The PDK used here is ASAP7 with modified .lib files: the timing, capacitance and power values were changed, while the .lef, .gds and wire RC files are unchanged. All results below are for the modified .lib, and differ from what the original PDK gives.

### config.mk
export PLATFORM = asap7
export DESIGN_NAME = muldiv_iter_unit
export DESIGN_NICKNAME = d
export VERILOG_FILES = /design/src/rtl/muldiv_pkg.sv /design/src/rtl/div_iter_step.sv /design/src/rtl/muldiv_iter_unit.sv
export SDC_FILE = /design/constraint.sdc
export NUM_CORES = 1
export LEC_CHECK = 0
export ABC_AREA = 1
export BUFFER_PORTS_ARGS = -buffer_cell BUFx4_ASAP7_75t_R
export CORE_MARGIN = 2
export CORE_UTILIZATION = 59
export CORNER = TC
export CTS_CLUSTER_SIZE = 25
export DETAILED_ROUTE_END_ITERATION = 8
export PLACE_DENSITY = 0.89
export SYNTH_ARGS = -nofsm -noshare
export SYNTH_HDL_FRONTEND = slang
export SYNTH_SLANG_ARGS = --single-unit
export TC_NLDM_LIB_FILES = /design/modified/asap7sc7p5t_AO_RVT_TT_nldm_211120.lib /design/modified/asap7sc7p5t_INVBUF_RVT_TT_nldm_220122.lib /design/modified/asap7sc7p5t_OA_RVT_TT_nldm_211120.lib /design/modified/asap7sc7p5t_SIMPLE_RVT_TT_nldm_211120.lib /design/modified/asap7sc7p5t_SEQ_RVT_TT_nldm_220123.lib
export TNS_END_PERCENT = 1
### constraint.sdc
# times in ps, capacitances in fF
create_clock -name clk -period 1824 [get_ports clk]
set_clock_uncertainty 20 [all_clocks]
set_input_delay 91.2 -clock clk [delete_from_list [all_inputs] [get_ports clk]]
set_output_delay 91.2 -clock clk [all_outputs]
set_load 1 [all_outputs]
### src/rtl/muldiv_pkg.sv
// Shared definitions for the iterative multiply/divide/accumulate unit.
// Holds the op encodings that the execute stage decodes, the FSM state
// encodings, and the MUL_STEP legality check.
package muldiv_pkg;

  localparam logic [2:0] MULDIV_MULT  = 3'd0;
  localparam logic [2:0] MULDIV_MULTU = 3'd1;
  localparam logic [2:0] MULDIV_DIV   = 3'd2;
  localparam logic [2:0] MULDIV_DIVU  = 3'd3;
  localparam logic [2:0] MULDIV_MADD  = 3'd4;
  localparam logic [2:0] MULDIV_MADDU = 3'd5;
  localparam logic [2:0] MULDIV_MSUB  = 3'd6;
  localparam logic [2:0] MULDIV_MSUBU = 3'd7;

  localparam logic [2:0] S_IDLE = 3'd0;
  localparam logic [2:0] S_MUL  = 3'd1;
  localparam logic [2:0] S_DIV  = 3'd2;
  localparam logic [2:0] S_ACC  = 3'd3;
  localparam logic [2:0] S_DONE = 3'd4;

  // Bit n set means n multiplier bits per cycle is supported (1, 2, 4).
  localparam int MUL_STEP_LEGAL_MASK = 'b10110;

  function automatic bit mul_step_legal(input int width, input int step);
    return (step >= 1) && (step <= 4) && MUL_STEP_LEGAL_MASK[step] &&
           (width >= 8) && (width % 2 == 0) && (width % step == 0);
  endfunction

endpackage

### src/rtl/div_iter_step.sv
// One restoring radix-2 division step (combinational).
//   part_rem : {partial remainder, next dividend bit}, WIDTH+1 bits
//   divisor  : divisor magnitude
//   rem_next : remainder after the trial subtraction
//   q_bit    : quotient bit (1 when the subtraction did not borrow)
module div_iter_step #(
  parameter int WIDTH = 32
) (
  input  logic [WIDTH:0]   part_rem,
  input  logic [WIDTH-1:0] divisor,
  output logic [WIDTH-1:0] rem_next,
  output logic             q_bit
);

  logic [WIDTH:0] diff;

  // part_rem < 2*divisor always holds, so a non-borrowing result fits WIDTH bits.
  assign diff     = part_rem - {1'b0, divisor};
  assign q_bit    = ~diff[WIDTH];
  assign rem_next = q_bit ? diff[WIDTH-1:0] : part_rem[WIDTH-1:0];

endmodule

### src/rtl/muldiv_iter_unit.sv
// Iterative multiply / divide / multiply-accumulate unit for the execute stage.
//   clk, rst          : clock (rising edge), async active-low reset
//   start_in, op_in   : request and op code, sampled only in IDLE
//   src1_in, src2_in  : multiplicand/dividend, multiplier/divisor
//   hi_in, lo_in      : forwarded HI/LO, latched with start (MADD/MSUB)
//   annul_in          : flush, aborts an operation in flight
//   busy_out          : MUL/DIV/ACC in progress (stall request)
//   ready_out         : one-cycle completion pulse (DONE state)
//   hi_out, lo_out    : result high/low, remainder/quotient
//   div_by_zero_out   : divide-by-zero flag, valid with ready_out
module muldiv_iter_unit
  import muldiv_pkg::*;
#(
  parameter int WIDTH    = 32,
  parameter int MUL_STEP = 2
) (
  input  logic             clk,
  input  logic             rst,
  input  logic             start_in,
  input  logic [2:0]       op_in,
  input  logic [WIDTH-1:0] src1_in,
  input  logic [WIDTH-1:0] src2_in,
  input  logic [WIDTH-1:0] hi_in,
  input  logic [WIDTH-1:0] lo_in,
  input  logic             annul_in,
  output logic             busy_out,
  output logic             ready_out,
  output logic [WIDTH-1:0] hi_out,
  output logic [WIDTH-1:0] lo_out,
  output logic             div_by_zero_out
);

  // An unsupported step size degrades to one bit per cycle rather than
  // building a broken datapath.
  localparam int STEP = mul_step_legal(WIDTH, MUL_STEP) ? MUL_STEP : 1;
  localparam int CW   = $clog2(WIDTH);
  localparam logic [CW-1:0] MUL_LAST = CW'(WIDTH / STEP - 1);
  localparam logic [CW-1:0] DIV_LAST = CW'(WIDTH - 1);

  logic [2:0]         state;
  logic [2:0]         op_q;
  logic [WIDTH-1:0]   a_q, b_q, hi_lat, lo_lat;
  logic               sgn1_q, sgn2_q;
  logic [2*WIDTH-1:0] acc;
  logic [CW-1:0]      cnt;

  // Accept-time operand conditioning; op bit 0 clear means signed.
  logic             signed_in, is_div_in;
  logic [WIDTH-1:0] abs1, abs2;

  assign signed_in = ~op_in[0];
  assign is_div_in = (op_in == MULDIV_DIV) || (op_in == MULDIV_DIVU);
  assign abs1      = (signed_in & src1_in[WIDTH-1]) ? -src1_in : src1_in;
  assign abs2      = (signed_in & src2_in[WIDTH-1]) ? -src2_in : src2_in;

  logic res_neg, rem_neg;
  assign res_neg = ~op_q[0] & (sgn1_q ^ sgn2_q);
  assign rem_neg = ~op_q[0] & sgn1_q;

  // Multiply: acc = {partial sum, remaining multiplier bits}. Each cycle
  // adds multiplicand * (low STEP bits) into the upper half and shifts right.
  logic [WIDTH+STEP-1:0] mul_sum;
  logic [2*WIDTH-1:0]    p_nxt, p_fin;

  always_comb begin
    mul_sum = {{STEP{1'b0}}, acc[2*WIDTH-1:WIDTH]};
    for (int j = 0; j < STEP; j++)
      if (acc[j]) mul_sum = mul_sum + ({{STEP{1'b0}}, a_q} << j);
  end

  assign p_nxt = {mul_sum, acc[WIDTH-1:STEP]};
  assign p_fin = res_neg ? -p_nxt : p_nxt;

  // Divide: acc = {partial remainder, dividend bits shifting into quotient}.
  logic [WIDTH-1:0]   rem_next;
  logic               q_bit;
  logic [2*WIDTH-1:0] d_nxt;
  logic [WIDTH-1:0]   d_quo, d_rem, quo_fin, rem_fin;

  div_iter_step #(.WIDTH(WIDTH)) u_div_step (
    .part_rem ({acc[2*WIDTH-1:WIDTH], acc[WIDTH-1]}),
    .divisor  (b_q),
    .rem_next (rem_next),
    .q_bit    (q_bit)
  );

  assign d_nxt   = {rem_next, acc[WIDTH-2:0], q_bit};
  assign d_quo   = d_nxt[WIDTH-1:0];
  assign d_rem   = d_nxt[2*WIDTH-1:WIDTH];
  // MIN / -1 needs no special case: magnitudes give quotient 2^(W-1) with
  // equal signs, which is MIN itself, and remainder 0.
  assign quo_fin = res_neg ? -d_quo : d_quo;
  assign rem_fin = rem_neg ? -d_rem : d_rem;

  logic [2*WIDTH-1:0] acc_res;
  assign acc_res = op_q[1] ? ({hi_lat, lo_lat} - acc) : (acc + {hi_lat, lo_lat});

  assign busy_out  = (state == S_MUL) || (state == S_DIV) || (state == S_ACC);
  assign ready_out = (state == S_DONE);

  always_ff @(posedge clk or negedge rst) begin
    if (!rst) begin
      state           <= S_IDLE;
      op_q            <= '0;
      a_q             <= '0;
      b_q             <= '0;
      hi_lat          <= '0;
      lo_lat          <= '0;
      sgn1_q          <= 1'b0;
      sgn2_q          <= 1'b0;
      acc             <= '0;
      cnt             <= '0;
      hi_out          <= '0;
      lo_out          <= '0;
      div_by_zero_out <= 1'b0;
    end else begin
      case (state)
        S_IDLE: begin
          if (start_in && !annul_in) begin
            op_q   <= op_in;
            a_q    <= abs1;
            b_q    <= abs2;
            sgn1_q <= src1_in[WIDTH-1];
            sgn2_q <= src2_in[WIDTH-1];
            hi_lat <= hi_in;
            lo_lat <= lo_in;
            if (is_div_in) begin
              if (src2_in == '0) begin
                // Divide by zero completes at the accept edge.
                state           <= S_DONE;
                hi_out          <= src1_in;
                lo_out          <= '1;
                div_by_zero_out <= 1'b1;
              end else begin
                state <= S_DIV;
                acc   <= {{WIDTH{1'b0}}, abs1};
                cnt   <= DIV_LAST;
              end
            end else begin
              state <= S_MUL;
              acc   <= {{WIDTH{1'b0}}, abs2};
              cnt   <= MUL_LAST;
            end
          end
        end
        S_MUL: begin
          if (annul_in) state <= S_IDLE;
          else begin
            cnt <= cnt - 1'b1;
            acc <= (cnt == '0) ? p_fin : p_nxt;
            if (cnt == '0) begin
              if (op_q[2]) state <= S_ACC;
              else begin
                state           <= S_DONE;
                {hi_out, lo_out} <= p_fin;
                div_by_zero_out <= 1'b0;
              end
            end
          end
        end
        S_DIV: begin
          if (annul_in) state <= S_IDLE;
          else begin
            cnt <= cnt - 1'b1;
            acc <= d_nxt;
            if (cnt == '0) begin
              state           <= S_DONE;
              hi_out          <= rem_fin;
              lo_out          <= quo_fin;
              div_by_zero_out <= 1'b0;
            end
          end
        end
        S_ACC: begin
          if (annul_in) state <= S_IDLE;
          else begin
            state            <= S_DONE;
            {hi_out, lo_out} <= acc_res;
            div_by_zero_out  <= 1'b0;
          end
        end
        // DONE is committed: the pulse is emitted and the unit returns to IDLE
        // whether or not annul_in is raised.
        S_DONE:  state <= S_IDLE;
        default: state <= S_IDLE;
      endcase
    end
  end

endmodule

### asap7_excerpts/config.mk
# Some lines of asap7/config.mk
# A value set with ?= is a default, which the design's own settings replace.
export DONT_USE_CELLS          = *x1p*_ASAP7* *xp*_ASAP7*
export DONT_USE_CELLS          += SDF* ICG*
export IO_PLACER_H             ?= M4
export IO_PLACER_V             ?= M5
export PLACE_DENSITY ?= 0.60
export MIN_ROUTING_LAYER       ?= M2
export MIN_CLK_ROUTING_LAYER   ?= M4
export MAX_ROUTING_LAYER       ?= M7
### asap7_excerpts/tech.lef
# Some lines of asap7/lef/asap7_tech_1x_201209.lef
LAYER M2
  TYPE ROUTING ;
  DIRECTION HORIZONTAL ;
  WIDTH 0.018 ;
  PITCH 0.045 0.036 ;
END M2
LAYER M3
  TYPE ROUTING ;
  DIRECTION VERTICAL ;
  PITCH 0.036 ;
  WIDTH 0.018 ;
END M3
LAYER M4
  TYPE ROUTING ;
  DIRECTION HORIZONTAL ;
  PITCH 0.048 ;
  WIDTH 0.024 ;
END M4
LAYER M5
  TYPE ROUTING ;
  DIRECTION VERTICAL ;
  PITCH 0.048 ;
  WIDTH 0.024 ;
END M5
LAYER M6
  TYPE ROUTING ;
  DIRECTION HORIZONTAL ;
  PITCH 0.064 ;
  WIDTH 0.032 ;
END M6
LAYER M7
  TYPE ROUTING ;
  DIRECTION VERTICAL ;
  PITCH 0.064 ;
  WIDTH 0.032 ;
  TYPE ROUTING ;
  DIRECTION VERTICAL ;
END M7
# Some lines of asap7/lef/asap7sc7p5t_28_R_1x_220121a.lef
SITE asap7sc7p5t
  CLASS CORE ;
  SIZE 0.054 BY 0.270 ;
END asap7sc7p5t
### asap7_excerpts/setRC.tcl
# Some lines of asap7/setRC.tcl
# Resistance in kohm and capacitance in fF, per um of wire. Final timing uses extracted values instead.
set_layer_rc -layer M2 -resistance 4.62311E-02 -capacitance 1.84542E-01
set_layer_rc -layer M3 -resistance 3.63251E-02 -capacitance 1.53955E-01
set_layer_rc -layer M4 -resistance 2.03083E-02 -capacitance 1.89434E-01
set_layer_rc -layer M5 -resistance 1.93005E-02 -capacitance 1.71593E-01
set_layer_rc -layer M6 -resistance 1.18619E-02 -capacitance 1.76146E-01
set_layer_rc -layer M7 -resistance 1.25311E-02 -capacitance 1.47030E-01
set_wire_rc -signal -resistance 3.23151E-02 -capacitance 1.73323E-01
set_wire_rc -clock -resistance 5.13971E-02 -capacitance 1.44549E-01
### asap7_excerpts/modified/cells.lib
/* Modified .lib (not the original ASAP7 values) */
/* Excerpt of the modified library that the flow read. Cells: for some kinds of gate, the type with
   the most instances after synthesis of run 1. It also covers part of the worst setup path after
   layout of run 1. Delay tables are given for some arcs of that path, cut to the rows and columns
   near its slews and loads. Where several tables fit an arc's edges, the slowest sets its delay;
   tables that set no delay on this path are left out. The other tables are samples, cut to their
   first index points. Units and nominal conditions, the same in each file, are given once.
   Everything else is left out. */
/* /design/modified/asap7sc7p5t_AO_RVT_TT_nldm_211120.lib (modified) */
library (asap7sc7p5t_AO_RVT_TT_nldm_211120) {
  delay_model : table_lookup;
  capacitive_load_unit (1,ff);
  leakage_power_unit : "1pW";
  time_unit : "1ps";
  voltage_unit : "1V";
  input_threshold_pct_fall : 50;
  input_threshold_pct_rise : 50;
  nom_voltage : 0.7;
  output_threshold_pct_fall : 50;
  output_threshold_pct_rise : 50;
  slew_lower_threshold_pct_fall : 10;
  slew_lower_threshold_pct_rise : 10;
  slew_upper_threshold_pct_fall : 90;
  slew_upper_threshold_pct_rise : 90;
  lu_table_template (delay_template_7x7_x1) {
    variable_1 : input_net_transition;
    variable_2 : total_output_net_capacitance;
  }
  power_lut_template (power_template_7x7_x1) {
    variable_1 : input_transition_time;
    variable_2 : total_output_net_capacitance;
  }
  cell (AO21x1_ASAP7_75t_R) {
    area : 0.08748;
    leakage_power () {
      value : 88.5731;
    }
    pin (Y) {
      direction : output;
      function : "(A1 * A2) + (B)";
      max_capacitance : 46.08;
      timing () {
        related_pin : "B";
        timing_sense : positive_unate;
        timing_type : combinational;
        when : "(!A1 * A2)";
        cell_fall (delay_template_7x7_x1) {
          index_1 ("10, 20");
          index_2 ("1.44, 2.88");
          values ( \
            "22.5989, 27.3361", \
            "24.8837, 29.6287" \
          );
        }
      }
      internal_power () {
        related_pin : "B";
        when : "(!A1 * !A2)";
        rise_power (power_template_7x7_x1) {
          index_1 ("5, 10, 20");
          index_2 ("0.72, 1.44, 2.88");
          values ( \
            "0.191026, 0.198688, 0.204961", \
            "0.183164, 0.190393, 0.196896", \
            "0.17546, 0.181553, 0.18976" \
          );
        }
      }
    }
    pin (A1) {
      direction : input;
      capacitance : 0.533784;
      rise_capacitance : 0.533784;
      fall_capacitance : 0.52558;
    }
    pin (A2) {
      direction : input;
      capacitance : 0.547219;
      rise_capacitance : 0.547219;
      fall_capacitance : 0.546826;
    }
    pin (B) {
      direction : input;
      capacitance : 0.547908;
      rise_capacitance : 0.54193;
      fall_capacitance : 0.547908;
    }
  }
}
/* /design/modified/asap7sc7p5t_INVBUF_RVT_TT_nldm_220122.lib (modified) */
library (asap7sc7p5t_INVBUF_RVT_TT_nldm_211120) {
  lu_table_template (delay_template_7x7_x1) {
    variable_1 : input_net_transition;
    variable_2 : total_output_net_capacitance;
  }
  cell (BUFx2_ASAP7_75t_R) {
    area : 0.0729;
    leakage_power () {
      value : 121.419;
    }
    pin (Y) {
      direction : output;
      function : "A";
      max_capacitance : 92.16;
      timing () {
        related_pin : "A";
        timing_sense : positive_unate;
        timing_type : combinational;
        cell_rise (delay_template_7x7_x1) {
          index_1 ("5, 10, 20");
          index_2 ("1.44, 2.88, 5.76");
          values ( \
            "27.594, 32.9965, 42.7318", \
            "30.4905, 35.7795, 45.6932", \
            "35.7544, 41.0792, 50.7715" \
          );
        }
      }
    }
    pin (A) {
      direction : input;
      capacitance : 0.416738;
      rise_capacitance : 0.416738;
      fall_capacitance : 0.416699;
    }
  }
  cell (INVx1_ASAP7_75t_R) {
    area : 0.04374;
    leakage_power () {
      value : 23.0215;
    }
    pin (Y) {
      direction : output;
      function : "!A";
      max_capacitance : 46.08;
      timing () {
        related_pin : "A";
        timing_sense : negative_unate;
        timing_type : combinational;
        cell_rise (delay_template_7x7_x1) {
          index_1 ("40, 80, 160");
          index_2 ("1.44, 2.88");
          values ( \
            "20.9056, 28.5185", \
            "28.4045, 39.1281", \
            "38.6877, 53.5916" \
          );
        }
      }
    }
    pin (A) {
      direction : input;
      capacitance : 0.60133;
      rise_capacitance : 0.60133;
      fall_capacitance : 0.601058;
    }
  }
}
/* /design/modified/asap7sc7p5t_OA_RVT_TT_nldm_211120.lib (modified) */
library (asap7sc7p5t_OA_RVT_TT_nldm_211120) {
  lu_table_template (delay_template_7x7_x1) {
    variable_1 : input_net_transition;
    variable_2 : total_output_net_capacitance;
  }
  cell (OA21x2_ASAP7_75t_R) {
    area : 0.10206;
    leakage_power () {
      value : 122.697;
    }
    pin (Y) {
      direction : output;
      function : "(A1 * B) + (A2 * B)";
      max_capacitance : 92.16;
    }
    pin (A1) {
      direction : input;
      capacitance : 0.499216;
      rise_capacitance : 0.49243;
      fall_capacitance : 0.499216;
    }
    pin (A2) {
      direction : input;
      capacitance : 0.526402;
      rise_capacitance : 0.525532;
      fall_capacitance : 0.526402;
    }
    pin (B) {
      direction : input;
      capacitance : 0.515389;
      rise_capacitance : 0.515389;
      fall_capacitance : 0.5086;
    }
  }
  cell (OAI21x1_ASAP7_75t_R) {
    area : 0.11664;
    pin (Y) {
      direction : output;
      function : "(!A1 * !A2) + (!B)";
      max_capacitance : 46.08;
      timing () {
        related_pin : "A2";
        timing_sense : negative_unate;
        timing_type : combinational;
        cell_fall (delay_template_7x7_x1) {
          index_1 ("10, 20, 40, 80");
          index_2 ("0.72, 1.44, 2.88, 5.76, 11.52");
          values ( \
            "12.8105, 15.7611, 21.5727, 33.0564, 55.9504", \
            "15.5667, 18.8973, 24.9934, 36.476, 59.4489", \
            "19.6869, 23.7103, 30.7657, 43.2608, 66.1576", \
            "25.0639, 30.4482, 39.3173, 54.1481, 79.4963" \
          );
        }
      }
    }
    pin (A1) {
      direction : input;
      capacitance : 1.00116;
      rise_capacitance : 1.00116;
      fall_capacitance : 0.987345;
    }
    pin (A2) {
      direction : input;
      capacitance : 0.857247;
      rise_capacitance : 0.857247;
      fall_capacitance : 0.85718;
    }
    pin (B) {
      direction : input;
      capacitance : 1.12562;
      rise_capacitance : 1.1237;
      fall_capacitance : 1.12562;
    }
  }
}
/* /design/modified/asap7sc7p5t_SIMPLE_RVT_TT_nldm_211120.lib (modified) */
library (asap7sc7p5t_SIMPLE_RVT_TT_nldm_211120) {
  lu_table_template (delay_template_7x7_x1) {
    variable_1 : input_net_transition;
    variable_2 : total_output_net_capacitance;
  }
  power_lut_template (power_template_7x7_x1) {
    variable_1 : input_transition_time;
    variable_2 : total_output_net_capacitance;
  }
  cell (AND2x2_ASAP7_75t_R) {
    area : 0.08748;
    pin (Y) {
      direction : output;
      function : "(A * B)";
      max_capacitance : 92.16;
      timing () {
        related_pin : "A";
        timing_sense : positive_unate;
        timing_type : combinational;
        cell_fall (delay_template_7x7_x1) {
          index_1 ("20, 40, 80, 160");
          index_2 ("1.44, 2.88, 5.76");
          values ( \
            "35.3332, 39.6588, 46.9938", \
            "44.5637, 49.0138, 56.4209", \
            "58.3933, 63.1717, 70.943", \
            "77.8741, 83.1629, 91.4092" \
          );
        }
      }
    }
    pin (A) {
      direction : input;
      capacitance : 0.391494;
      rise_capacitance : 0.391494;
      fall_capacitance : 0.380783;
    }
    pin (B) {
      direction : input;
      capacitance : 0.426321;
      rise_capacitance : 0.42608;
      fall_capacitance : 0.426321;
    }
  }
  cell (AND3x1_ASAP7_75t_R) {
    area : 0.08748;
    leakage_power () {
      value : 57.4332;
    }
    pin (Y) {
      direction : output;
      function : "(A * B * C)";
      max_capacitance : 46.08;
    }
    pin (A) {
      direction : input;
      capacitance : 0.477702;
      rise_capacitance : 0.477173;
      fall_capacitance : 0.477702;
    }
    pin (B) {
      direction : input;
      capacitance : 0.447942;
      rise_capacitance : 0.447942;
      fall_capacitance : 0.438292;
    }
    pin (C) {
      direction : input;
      capacitance : 0.447355;
      rise_capacitance : 0.447355;
      fall_capacitance : 0.436814;
    }
  }
  cell (FAx1_ASAP7_75t_R) {
    area : 0.20412;
    pin (CON) {
      direction : output;
      function : "(!A * !B) + (!A * !CI) + (!B * !CI)";
      max_capacitance : 46.08;
      timing () {
        related_pin : "CI";
        timing_sense : negative_unate;
        timing_type : combinational;
        when : "(A * !B)";
        cell_fall (delay_template_7x7_x1) {
          index_1 ("20, 40, 80");
          index_2 ("1.44, 2.88, 5.76");
          values ( \
            "31.0868, 42.4647, 64.6433", \
            "39.7697, 51.1395, 73.5857", \
            "51.9229, 67.0718, 91.8996" \
          );
        }
      }
    }
    pin (SN) {
      direction : output;
      function : "(A * B * !CI) + (A * !B * CI) + (!A * B * CI) + (!A * !B * !CI)";
      max_capacitance : 46.08;
    }
    pin (A) {
      direction : input;
      capacitance : 1.37022;
      rise_capacitance : 1.36747;
      fall_capacitance : 1.37022;
    }
    pin (B) {
      direction : input;
      capacitance : 1.49753;
      rise_capacitance : 1.49689;
      fall_capacitance : 1.49753;
    }
    pin (CI) {
      direction : input;
      capacitance : 1.12084;
      rise_capacitance : 1.11922;
      fall_capacitance : 1.12084;
    }
  }
  cell (MAJx2_ASAP7_75t_R) {
    area : 0.13122;
    leakage_power () {
      value : 143.548;
    }
    pin (Y) {
      direction : output;
      function : "(A * B) + (A * C) + (B * C)";
      max_capacitance : 92.16;
    }
    pin (A) {
      direction : input;
      capacitance : 0.448213;
      rise_capacitance : 0.44794;
      fall_capacitance : 0.448213;
    }
    pin (B) {
      direction : input;
      capacitance : 0.845782;
      rise_capacitance : 0.839078;
      fall_capacitance : 0.845782;
    }
    pin (C) {
      direction : input;
      capacitance : 0.719257;
      rise_capacitance : 0.719257;
      fall_capacitance : 0.718633;
    }
  }
  cell (NAND2x1_ASAP7_75t_R) {
    area : 0.08748;
    leakage_power () {
      value : 72.076;
    }
    pin (Y) {
      direction : output;
      function : "(!A) + (!B)";
      max_capacitance : 46.08;
      timing () {
        related_pin : "B";
        timing_sense : negative_unate;
        timing_type : combinational;
        cell_rise (delay_template_7x7_x1) {
          index_1 ("20, 40, 80");
          index_2 ("0.72, 1.44");
          values ( \
            "17.1678, 21.6461", \
            "22.9309, 29.0409", \
            "31.157, 39.5985" \
          );
        }
      }
      internal_power () {
        related_pin : "B";
        rise_power (power_template_7x7_x1) {
          index_1 ("5, 10, 20");
          index_2 ("0.72, 1.44, 2.88");
          values ( \
            "0.263697, 0.274187, 0.282683", \
            "0.253323, 0.261542, 0.271048", \
            "0.243061, 0.249314, 0.258786" \
          );
        }
      }
    }
    pin (A) {
      direction : input;
      capacitance : 1.0991;
      rise_capacitance : 1.0991;
      fall_capacitance : 1.05891;
    }
    pin (B) {
      direction : input;
      capacitance : 1.09927;
      rise_capacitance : 1.09762;
      fall_capacitance : 1.09927;
    }
  }
  cell (NOR2x1_ASAP7_75t_R) {
    area : 0.08748;
    leakage_power () {
      value : 37.7489;
    }
    pin (Y) {
      direction : output;
      function : "(!A * !B)";
      max_capacitance : 46.08;
      timing () {
        related_pin : "B";
        timing_sense : negative_unate;
        timing_type : combinational;
        cell_rise (delay_template_7x7_x1) {
          index_1 ("10, 20");
          index_2 ("0.72, 1.44");
          values ( \
            "15.3473, 20.1125", \
            "19.3991, 25.0038" \
          );
        }
      }
    }
    pin (A) {
      direction : input;
      capacitance : 1.07146;
      rise_capacitance : 1.03121;
      fall_capacitance : 1.07146;
    }
    pin (B) {
      direction : input;
      capacitance : 1.08838;
      rise_capacitance : 1.08838;
      fall_capacitance : 1.08574;
    }
  }
  cell (OR3x1_ASAP7_75t_R) {
    area : 0.08748;
    leakage_power () {
      value : 64.2112;
    }
    pin (Y) {
      direction : output;
      function : "(A) + (B) + (C)";
      max_capacitance : 46.08;
      timing () {
        related_pin : "A";
        timing_sense : positive_unate;
        timing_type : combinational;
        cell_rise (delay_template_7x7_x1) {
          index_1 ("5, 10");
          index_2 ("0.72, 1.44");
          values ( \
            "17.1631, 21.1108", \
            "19.3247, 23.265" \
          );
        }
      }
    }
    pin (A) {
      direction : input;
      capacitance : 0.473207;
      rise_capacitance : 0.473207;
      fall_capacitance : 0.47153;
    }
    pin (B) {
      direction : input;
      capacitance : 0.44245;
      rise_capacitance : 0.433394;
      fall_capacitance : 0.44245;
    }
    pin (C) {
      direction : input;
      capacitance : 0.442678;
      rise_capacitance : 0.432778;
      fall_capacitance : 0.442678;
    }
  }
  cell (TIEHIx1_ASAP7_75t_R) {
    area : 0.04374;
    leakage_power () {
      value : 0.605015;
    }
    pin (H) {
      direction : output;
      function : "1";
    }
  }
  cell (XOR2x2_ASAP7_75t_R) {
    area : 0.16038;
    leakage_power () {
      value : 110.076;
    }
    pin (Y) {
      direction : output;
      function : "(A * !B) + (!A * B)";
      max_capacitance : 92.16;
      timing () {
        related_pin : "A";
        timing_sense : positive_unate;
        timing_type : combinational;
        when : "!B";
        cell_rise (delay_template_7x7_x1) {
          index_1 ("5, 10, 20");
          index_2 ("1.44, 2.88");
          values ( \
            "30.9084, 36.1503", \
            "32.527, 37.7654", \
            "35.5282, 40.7422" \
          );
        }
      }
    }
    pin (A) {
      direction : input;
      capacitance : 0.911629;
      rise_capacitance : 0.830756;
      fall_capacitance : 0.911629;
    }
    pin (B) {
      direction : input;
      capacitance : 0.962311;
      rise_capacitance : 0.962311;
      fall_capacitance : 0.954694;
    }
  }
}
/* /design/modified/asap7sc7p5t_SEQ_RVT_TT_nldm_220123.lib (modified) */
library (asap7sc7p5t_SEQ_RVT_TT_nldm_220123) {
  lu_table_template (delay_template_7x7) {
    variable_1 : input_net_transition;
    variable_2 : total_output_net_capacitance;
  }
  power_lut_template (passive_power_template_7x1) {
    variable_1 : input_transition_time;
  }
  cell (DFFASRHQNx1_ASAP7_75t_R) {
    area : 0.37908;
    leakage_power () {
      value : 187.561;
    }
    pin (QN) {
      direction : output;
      function : "IQN";
      max_capacitance : 46.08;
      timing () {
        related_pin : "CLK";
        timing_sense : non_unate;
        timing_type : rising_edge;
        cell_rise (delay_template_7x7) {
          index_1 ("20, 40");
          index_2 ("5.76, 11.52, 23.04");
          values ( \
            "127.979, 164.914, 234.601", \
            "136.458, 173.356, 243.282" \
          );
        }
      }
    }
    pin (CLK) {
      direction : input;
      capacitance : 0.421238;
      rise_capacitance : 0.421238;
      fall_capacitance : 0.419597;
      internal_power () {
        when : "(!D * !RESETN * !SETN * !QN)";
        rise_power (passive_power_template_7x1) {
          index_1 ("5, 10");
          values ( \
            "0.405861, 0.401444" \
          );
        }
      }
    }
    pin (D) {
      direction : input;
      capacitance : 0.511128;
      rise_capacitance : 0.511128;
      fall_capacitance : 0.508467;
    }
    pin (RESETN) {
      direction : input;
      capacitance : 0.673209;
      rise_capacitance : 0.673209;
      fall_capacitance : 0.670965;
    }
    pin (SETN) {
      direction : input;
      capacitance : 0.9823;
      rise_capacitance : 0.980288;
      fall_capacitance : 0.9823;
    }
    ff (IQN,IQNN) {
      clear : "!SETN";
      clocked_on : "CLK";
      next_state : "!D";
      preset : "!RESETN";
    }
  }
}
# results with the modified .lib
**After elaboration in Yosys (flattened, before gate mapping)**

Cells that the tools add are included.

- $add $sub $neg: 11
- Equal/unequal tests: 19
- Multiplexer cells: 61
- Bitwise gates (word level): 8
- Reduce and logical (&&, ||, !) cells: 17

Operators by type and width:

| kind | count |
|---|---|
| $mux 32 | 23 |
| $mux 64 | 8 |
| $pmux 32 s4 | 2 |
| $pmux 64 s3 | 1 |
| $neg 32->32 | 4 |
| $mux 34 | 2 |
| $add 64x64->64 | 1 |
| $neg 64->64 | 1 |
| $sub 64x64->64 | 1 |
| $add 34x33->34 | 1 |
| $add 32x32->33 | 1 |
| $sub 33x32->33 | 1 |
| $logic_not 32->1 | 1 |
| $mux 3 | 9 |
| $mux 5 | 4 |
| $ne 2x2->1 const B | 8 |
| $eq 3x2->1 const B | 4 |
| $pmux 3 s4 | 1 |
| $pmux 5 s2 | 1 |
| $reduce_and 10->1 | 1 |
| $mux 1 | 9 |
| $ne 3x2->1 const B | 2 |
| $logic_not 5->1 | 1 |
| $reduce_and 5->1 | 1 |
| 20 further kinds | 28 |

- Register bits: 270
- Input bits: 135
- Output and inout bits: 67
- Logic and storage cells: 129

**Longest topological paths before layout**

Gate-level depths: netlist of run 1.

- Depth in word-level cells: 10
- Gate-level depth with buffers: 35
- Depth with buffers taken out: 34

**Modules after synthesis**

From an unflattened synthesis of run 1, not the netlist that was laid out.

- Cell total of the unflattened synthesis: 5372
- Area, all modules: 582.034 um2

By module, submodules not included:

| module | times used | cells each | area each (um2) | sequential area each (um2) |
|---|---|---|---|---|
| muldiv_iter_unit | 1 | 4786 | 523.160 | 102.352 |
| div_iter_step | 1 | 586 | 58.874 | 0.000 |

**Least setup slack after synthesis of run 1**

OpenSTA, ideal clock, no wires.

- Path kind: register -> register
- Start point: register acc[32]
- End point: register acc[53]
- Setup time: 40.6 ps
- Arrival time: 935.1 ps
- Data required time: 1763.4 ps
- Path slack: 828.2 ps
- Stages on the path, launching flop included: 29
- Buffers on the path: 1
- Clock period less this slack: 995.8 ps
- Path through: DFFASRHQNx1 > BUFx6f > NOR2x2 > FAx1 > AND2x2 > AO21x1 > NOR2x1 > FAx1 > INVx1 > FAx1 > NAND2x1 > AOI21x1 > NAND3x1 > INVx1 > NAND2x1 > AOI21x1 > NAND2x1 > AOI211x1 > NAND2x1 > INVx1 > NAND3x1 > NOR3x2 > NAND2x1 > OAI21x1 > INVx1 > NAND2x1 > NAND2x1 > OAI21x1 > AOI22x1

- Longest elaborated chain between the ends: 9
- Elaborated cells between the ends (all ways): 12
- Classes of those cells: add/sub (4); mux (8)

Ends and longest elaborated chain:

| element | line | RTL |
|---|---|---|
| start, declared | muldiv_iter_unit.sv:44 | `logic [2*WIDTH-1:0] acc;` |
| start signal, assigned | muldiv_iter_unit.sv:136 | `acc <= {{WIDTH{1'b0}}, abs1};` |
| start signal, assigned | muldiv_iter_unit.sv:141 | `acc <= {{WIDTH{1'b0}}, abs2};` |
| start signal, assigned | muldiv_iter_unit.sv:150 | `acc <= (cnt == '0) ? p_fin : p_nxt;` |
| $add 32x32->33 | muldiv_iter_unit.sv:68 | `if (acc[j]) mul_sum = mul_sum + ({{STEP{1'b0}}, a_q} << j);` |
| $mux 34 | muldiv_iter_unit.sv:68 |  |
| $add 34x33->34 | muldiv_iter_unit.sv:68 |  |
| $mux 34 | muldiv_iter_unit.sv:68 |  |
| $neg 64->64 | muldiv_iter_unit.sv:72 | `assign p_fin = res_neg ? -p_nxt : p_nxt;` |
| $mux 64 | muldiv_iter_unit.sv:72 |  |
| $mux 64 | muldiv_iter_unit.sv:150 |  |
| $mux 64 | muldiv_iter_unit.sv:147 | `if (annul_in) state <= S_IDLE;` |
| $pmux 64 s3 * | muldiv_iter_unit.sv:117 | `case (state)` |

Every way passes the cells marked *; elsewhere a longest branch is shown, timed or not. The select of a mux whose other input is x is not followed.
A chain may end at the register's enable or synchronous reset.

**Worst setup path in the final report of run 1**

Same ends and word-level chain as after synthesis.

**Cells and area after synthesis of run 1, for the excerpt's cell types**

Cells by type:

| cell type | count | total area (um2) |
|---|---|---|
| INVx1 | 987 | 43.171 |
| AO21x1 | 611 | 53.450 |
| NAND2x1 | 529 | 46.277 |
| NOR2x1 | 460 | 40.241 |
| DFFASRHQNx1 | 270 | 102.352 |
| XOR2x2 | 214 | 34.321 |
| AND3x1 | 204 | 17.846 |
| AND2x2 | 200 | 17.496 |
| OA21x2 | 168 | 17.146 |
| BUFx2 | 163 | 11.883 |
| OAI21x1 | 153 | 17.846 |
| OR3x1 | 55 | 4.811 |
| MAJx2 | 16 | 2.100 |
| FAx1 | 6 | 1.225 |
| TIEHIx1 | 1 | 0.044 |
| types not in the excerpt (42) | 1247 | 164.010 |
| all cells | 5284 | 574.219 |

**Cell delays on the worst setup path of the routed design of run 1**

With extracted wires. A load is pins plus wire; the timer also models wire resistance, so a delay can differ from the table's value at that load.

- Path kind: register -> register
- Launch clock arrival: 152.7 ps

Arcs:

| cell type | arc | edge in and out | input wire delay (ps) | input slew (ps) | load capacitance (fF) | arc delay (ps) | arrival at the output (ps) |
|---|---|---|---|---|---|---|---|
| DFFASRHQNx1 | CLK->QN | rise->rise | 0.0 | 23.2 | 13.22 | 175.9 | 328.6 |
| NOR2x2 | B->Y | rise->fall | 1.2 | 198.2 | 4.15 | 69.2 | 399.1 |
| FAx1 | CI->CON | fall->rise | 0.3 | 81.1 | 2.45 | 75.5 | 474.9 |
| FAx1 | CON->SN | rise->fall | 0.0 | 98.6 | 0.45 | 30.4 | 505.3 |
| AND2x2 | A->Y | fall->fall | 0.0 | 45.2 | 0.67 | 43.9 | 549.3 |
| AO21x1 | B->Y | fall->fall | 0.0 | 13.9 | 2.09 | 25.5 | 574.9 |
| NOR2x1 | B->Y | fall->rise | 0.2 | 19.7 | 1.42 | 24.6 | 599.7 |
| FAx1 | CI->CON | rise->fall | 0.2 | 43.8 | 1.82 | 44.0 | 643.8 |
| INVx1 | A->Y | fall->rise | 0.1 | 54.7 | 2.54 | 30.3 | 674.1 |
| FAx1 | CI->SN | rise->fall | 0.1 | 36.1 | 1.26 | 75.3 | 749.6 |
| NAND2x1 | A->Y | fall->rise | 0.1 | 56.6 | 2.97 | 48.2 | 797.9 |
| AOI21x1 | A2->Y | rise->fall | 0.3 | 85.8 | 2.24 | 23.0 | 821.2 |
| [... 5 more ...] | - | - | - | - | - | - | - |
| AOI211x1 | C->Y | rise->fall | 0.1 | 43.7 | 2.37 | 22.5 | 948.0 |
| NAND2x1 | B->Y | fall->rise | 0.2 | 49.1 | 0.77 | 25.3 | 973.4 |
| INVx1 | A->Y | rise->fall | 0.1 | 38.2 | 2.13 | 20.7 | 994.2 |
| NAND3x1 | B->Y | fall->rise | 0.1 | 24.0 | 5.20 | 47.6 | 1042.0 |
| NOR3x2 | B->Y | rise->fall | 1.1 | 90.5 | 4.46 | 60.5 | 1103.6 |
| NAND2x1 | A->Y | fall->rise | 0.8 | 62.3 | 1.46 | 39.6 | 1144.1 |
| OAI21x1 | A2->Y | rise->fall | 0.1 | 40.5 | 7.01 | 47.5 | 1191.7 |
| INVx1 | A->Y | fall->rise | 1.9 | 127.2 | 1.45 | 34.5 | 1228.1 |
| NAND2x1 | B->Y | rise->fall | 0.2 | 40.9 | 2.25 | 26.4 | 1254.7 |
| NAND2x1 | B->Y | fall->rise | 0.2 | 34.6 | 0.99 | 23.5 | 1278.4 |
| OAI21x1 | A2->Y | rise->fall | 0.1 | 24.6 | 1.14 | 18.6 | 1297.0 |
| AOI22x1 | A1->Y | fall->rise | 0.1 | 46.7 | 0.55 | 20.0 | 1317.1 |

- Arrival time: 1317.1 ps
- Data required time: 1926.2 ps
- Path slack: 609.1 ps

# results with the modified .lib
==> metrics.txt, run 1 <==
status=finished clean; Post-synth ARST share=100.0%; TritonCTS clock tree=built; synthesized area per cell=0.1087 um^2; Core ar.=957.4 um^2; die height=35.20 um; Clock Tree Root=BUFx8; final hold vios=0; Relative slew margins=2.170%; # diodes=0; post-synthesis sequential element count=270; pin count of the biggest net entering global routing=83; clk sinks=270; vias in the first global route=43780; crit-path max FO=10; Design Area, Final=616.5 um^2; post-route ant nets=0; worst slew pin tran=313.1 ps; Setup Viol. Count Final=0; Clock Latency Late Sink=162 ps; Register Area=102.4 um^2; largest family of logic cells by synthesized area=compound AO/OA/AOI/OAI gates; DRC viols=0; dpl cell area=592.7 um^2; type of origin of the critical path=flop; Worst setup EP type=flop; Setup TNS Final=0 ps; Final Routed Wirelength=17.38 mm; global-route wire length before repair=25.08 mm; fmax=0.8231 GHz; Clock transition at path regs=23 ps; GRT Residual Overflow=0; post-synth cell types=57; H-tree Lvls=1; critical path type=reg2reg; simple-gate share of the synthesized area=25.59%; routed vias=49480; # IOs=202; area of the multi-input gates=400.5 um^2; commonest non-fill, non-tap cells in the layout=978 x INVx1, 610 x AO21x1, 545 x AOI21x1; RSZ-0062 raised after global routing=no; Rows=114; hpwl dp=14.01 mm; sequential fraction of the synthesis area=17.82%; drt pass-1 iters=6; MaxCap Viol Count=0; Synthesis Warnings=1; post-route minimum period=1215 ps; Clock Tree Buf Depth=3; min-delay worst type=in2reg; XOR/XNOR share of the synthesized area=7.841%; critical path arrival=1317 ps; most common cell after layout, fill and taps aside=INVx1; initial core utilization=59.98%; final net count=5890; Die X=35.20 um; gpl congestion=0.6874; Compound-Gate Fraction of Synth Area=35.74%; CP Data Required Time=1926 ps; filler instances=4755; Most used DFF post-synth=DFFASRHQNx1; Final Max Slew Viols=0; DIE AREA=1239 um^2; total CTS buffers=22; share of layout cells above drive strength 1=23.47%; cell area after synthesis=574.2 um^2; post-synthesis adder-cell area fraction=0.5789%; total track usage=16.16%; Initial DRC Count=1213; fin util=64.40%; synth-to-layout area growth=7.368%; fin crit share=66.61%; via density per instance=8.177; Synth Instances=5284; post-DR wirelength/cell=2.872 um; PortBufs=201
stage by stage:
step	instances	hold slack (ps)	setup slack, ps
after floorplan	5553	39.03	828.3
after global placement	5802	59.53	653.0
after detailed placement	5802	61.51	636.9
after CTS	6045	0.1529	623.7
after global routing	6051	0.09791	569.2
final	6051	3.333	609.1
state kept, by name, indices dropped and copies added (netlist names):
signal,cells
div_by_zero_out,1
acc,64
sgn1_q,1
lo_lat,32
b_q,32
hi_lat,32
cnt,5
lo_out,32
hi_out,32
a_q,32
sgn2_q,1
state,3
op_q,3
cell usage after synthesis (11+ instances only):
master / count / share of area, %
AND4x1: 33 / 0.59
NAND3x1: 25 / 0.70
OA22x2: 16 / 0.41
AOI221x1: 22 / 0.78
BUFx6f: 30 / 0.76
INVx1: 987 / 7.5
AOI22x1: 95 / 2.4
NAND2x2: 21 / 0.53
OAI21x1: 153 / 3.1
OR3x1: 55 / 0.84
NOR2x1: 460 / 7.0
AND2x2: 200 / 3.0
DFFASRHQNx1: 270 / 18
XNOR2x2: 58 / 1.6
BUFx3: 51 / 0.78
AOI211x1: 94 / 2.9
OA21x2: 168 / 3.0
INVx2: 25 / 0.25
OR2x2: 26 / 0.40
BUFx2: 163 / 2.1
NAND2x1: 529 / 8.1
NOR2x2: 19 / 0.48
OA211x2: 46 / 0.93
AO31x2: 27 / 1.1
AO221x1: 11 / 0.28
AO21x1: 611 / 9.3
MAJx2: 16 / 0.37
AND3x1: 204 / 3.1
XOR2x2: 214 / 6.0
OR4x1: 20 / 0.36
AOI21x1: 545 / 11
worst paths after layout:
path | slack [ps] | depth (start not counted) | start | to
worst max-delay path | 609 | 27 | acc[32] | acc[53]
worst min-delay path | 3 | 5 | src1_in[17] | hi_out[17]
worst max register to register | 609 | 27 | acc[32] | acc[53]
worst min register to register | 62 | 1 | lo_out[8] | lo_out[8]
max in group asynchronous | 1582 | 5 | rst | lo_out[21]
min in group asynchronous | 4 | 4 | rst | acc[27]
cell families after synthesis:
kind of cell             after synthesis
AO/OA/AOI/OAI                       1806
XOR/XNOR                             280
adder cells (fa/ha/maj)               22
buffers and inverters               1293
flip-flops                           270
other                                  1
AND/OR/NAND/NOR                     1612
metal layers:
metal	vias up	wire [um]	GRT usage, %	part of all wire [%]
M6	4	21	0.004918	0.12
M4	597	3252	7.140	19
M5	25	846	4.552	4.9
M7	-	16	0.1213	0.092
M2	26120	4471	31.52	26
M3	4907	8768	35.14	50
M1	17830	-	-	-
repair_timing:
action | in CTS | in global routing
endpoints found under the hold margin | 206 | 6
hold buffers | 203 | 6
setup buffers | 0 | 0
setup endpoints to repair | 0 | 0
cell type report:
type	instances	area share, %
multi-input combinational	3720	64.96
sequential	270	16.60
inverter	1016	7.312
timing repair buffer	449	6.484
tie	270	1.916
tap	286	1.353
clock buffer	27	1.164
clock inverter	13	0.2081
critical path: stages, from the launching register on:
cell and delay (ps):
DFFASRHQNx1 176, NOR2x2 69, FAx1 106, AND2x2 44, AO21x1 26, NOR2x1 25
FAx1 44, INVx1 30, FAx1 75, NAND2x1 48, AOI21x1 23, NAND3x1 23
INVx1 16, NAND2x1 23, AOI21x1 15, NAND2x1 26, AOI211x1 23, NAND2x1 25
INVx1 21, NAND3x1 48, NOR3x2 61, NAND2x1 40, OAI21x1 48, INVx1 35
NAND2x1 26, NAND2x1 23, OAI21x1 19, AOI22x1 20
Power of run 1 is left out: the tool's default activity adds up to more than one toggle a clock period on the data nets, which glitch-free logic cannot reach.
==> inputs of run 2 (changes only) <==
--- a/config.mk
+++ b/config.mk
@@ -8,11 +8,11 @@
 export ABC_AREA = 1
 export BUFFER_PORTS_ARGS = -buffer_cell BUFx4_ASAP7_75t_R
 export CORE_MARGIN = 2
-export CORE_UTILIZATION = 59
+export CORE_UTILIZATION = 58
 export CORNER = TC
 export CTS_CLUSTER_SIZE = 25
 export DETAILED_ROUTE_END_ITERATION = 8
-export PLACE_DENSITY = 0.89
+export PLACE_DENSITY = 0.91
 export SYNTH_ARGS = -nofsm -noshare
 export SYNTH_HDL_FRONTEND = slang
 export SYNTH_SLANG_ARGS = --single-unit
==> constraint.sdc (replaced) <==
# times in ps, capacitances in fF
create_clock -name clk -period 1030 [get_ports clk]
set_clock_uncertainty 20 [all_clocks]
set_input_delay 51.5 -clock clk [delete_from_list [all_inputs] [get_ports clk]]
set_output_delay 51.5 -clock clk [all_outputs]
set_load 1 [all_outputs]
# results with the modified .lib
==> metrics.txt, run 2 (synthesized netlist as in run 1, its figures left out) <==
status=complete, but fails checks; violated checks=setup timing; Die X=35.46 um; r2r setup slk=-12 ps; fmax=0.9598 GHz; critical path type=reg2reg; Final Max Slew Viols=0; # diodes=0; hold path depth=6; fin util=66.01%; M3 WL=9.060 mm; Final Routed Wirelength=18.25 mm; Design Area, Final=643.0 um^2; routed vias=51760; share of layout cells above drive strength 1=27.59%; critical path arrival=1164 ps; type of origin of the critical path=flop; area of the multi-input gates=401.1 um^2; wire length on M4=3.336 mm; highest routing layer actually used=M7; Clock Tree Buf Depth=3; clk sinks=270; final hold vios=0; setup slack at placement=1.553 ps; total track usage=16.56%; die height=35.46 um; WL M2=4.536 mm; H-tree Lvls=1; Worst setup EP type=flop; final setup margin=-11.93 ps; # IOs=202; filler instances=4496; Rows=115; post-route ant nets=0; worst reg2reg endpoint=acc[61]; CP Data Required Time=1152 ps; RSZ-0062 raised after global routing=yes; dpl cell area=603.3 um^2; PortBufs=201; global-route wire length before repair=26.26 mm; DRC viols=0; MaxCap Viol Count=0; hpwl dp=14.53 mm; via density per instance=8.129; initial core utilization=58.94%; Hold Startpoint=src2_in[23]; Register Area=102.4 um^2; max reg flops=64; pin count of the biggest net entering global routing=75; post-DR wirelength/cell=2.866 um; Relative slew margins=18.59%; crit-path max FO=5; vias in the first global route=46140; synth-to-layout area growth=11.98%; worst r2r path cells=27; TritonCTS clock tree=built; Largest stage delay, worst path=108 ps; Worst Hold Path EP=b_q[24]; final net count=6205; Crit-path slowest cell=DFFASRHQNx1; post-route minimum period=1042 ps; GRT Residual Overflow=0; fin crit share=101.2%; Initial DRC Count=1237; Clock Tree Root=BUFx8; Top reg by flops=acc; Clock Latency Late Sink=162 ps; Setup Viol. Count Final=5; Critical Path Most Common Cell=NAND2x1; Setup TNS Final=-37.51 ps; DIE AREA=1258 um^2; Clock transition at path regs=27 ps; reg2reg start=a_q[0]; drt pass-1 iters=4; commonest non-fill, non-tap cells in the layout=975 x INVx1, 610 x AO21x1, 545 x AOI21x1; worst slew pin tran=260.5 ps; Core ar.=974.2 um^2; most common cell after layout, fill and taps aside=INVx1; total CTS buffers=21; gpl congestion=0.7050; min-delay worst type=in2reg
run 2: cell types whose count changed in the layout (fill, tap and decap cells not counted), sizes merged:
cell / delta
BUF: +310
CKINVDC: +2
INV: +2
run 2: routing by layer:
layer / up-vias / track usage [%]
M7: - / 0.1934
M6: 10 / 0.3841
M5: 42 / 6.143
M4: 876 / 6.745
M3: 5533 / 35.61
M2: 26840 / 31.67
M1: 18450 / -
run 2: area by class of cell:
class	count	area share, %
multi-input cells	3720	62.37
flip-flops and latches	270	15.92
repair buffers	765	10.23
inverters	1016	7.018
tie cells	270	1.837
well taps	288	1.306
clock buffers	21	0.9795
clock inverters	17	0.3378
run 2: what timing repair did:
item	4_1_cts	5_1_grt
endpoints found under the hold margin	349	3
endpoints found under the setup margin	1	21
setup buffers	0	23
pin swaps	1	27
hold buffers	386	3
run 2: how the worst max path moves through the flow:
stage                        from      end
after floorplan           acc[32]  acc[53]
after global placement     a_q[0]  acc[53]
after detailed placement   a_q[0]  acc[53]
after CTS                  a_q[0]  acc[53]
after global routing      acc[32]  acc[61]
final                      a_q[0]  acc[61]
run 2: critical path, delay by kind of cell (launching register included):
family,cells,cell delay (ps)
buffers and inverters,4,124
adder cells (fa/ha/maj),3,205
AO/OA/AOI/OAI,8,167
flip-flops,1,108
AND/OR/NAND/NOR,12,395
run 2: stage by stage:
stage                     instances  hold WS (ps)
after CTS                      6341       0.01718
after global routing           6367       0.03403
after global placement         5917         45.80
final                          6367         1.103
after detailed placement       5917         42.12
after floorplan                5553       -0.6673
Power of run 2 is left out for the same reason.
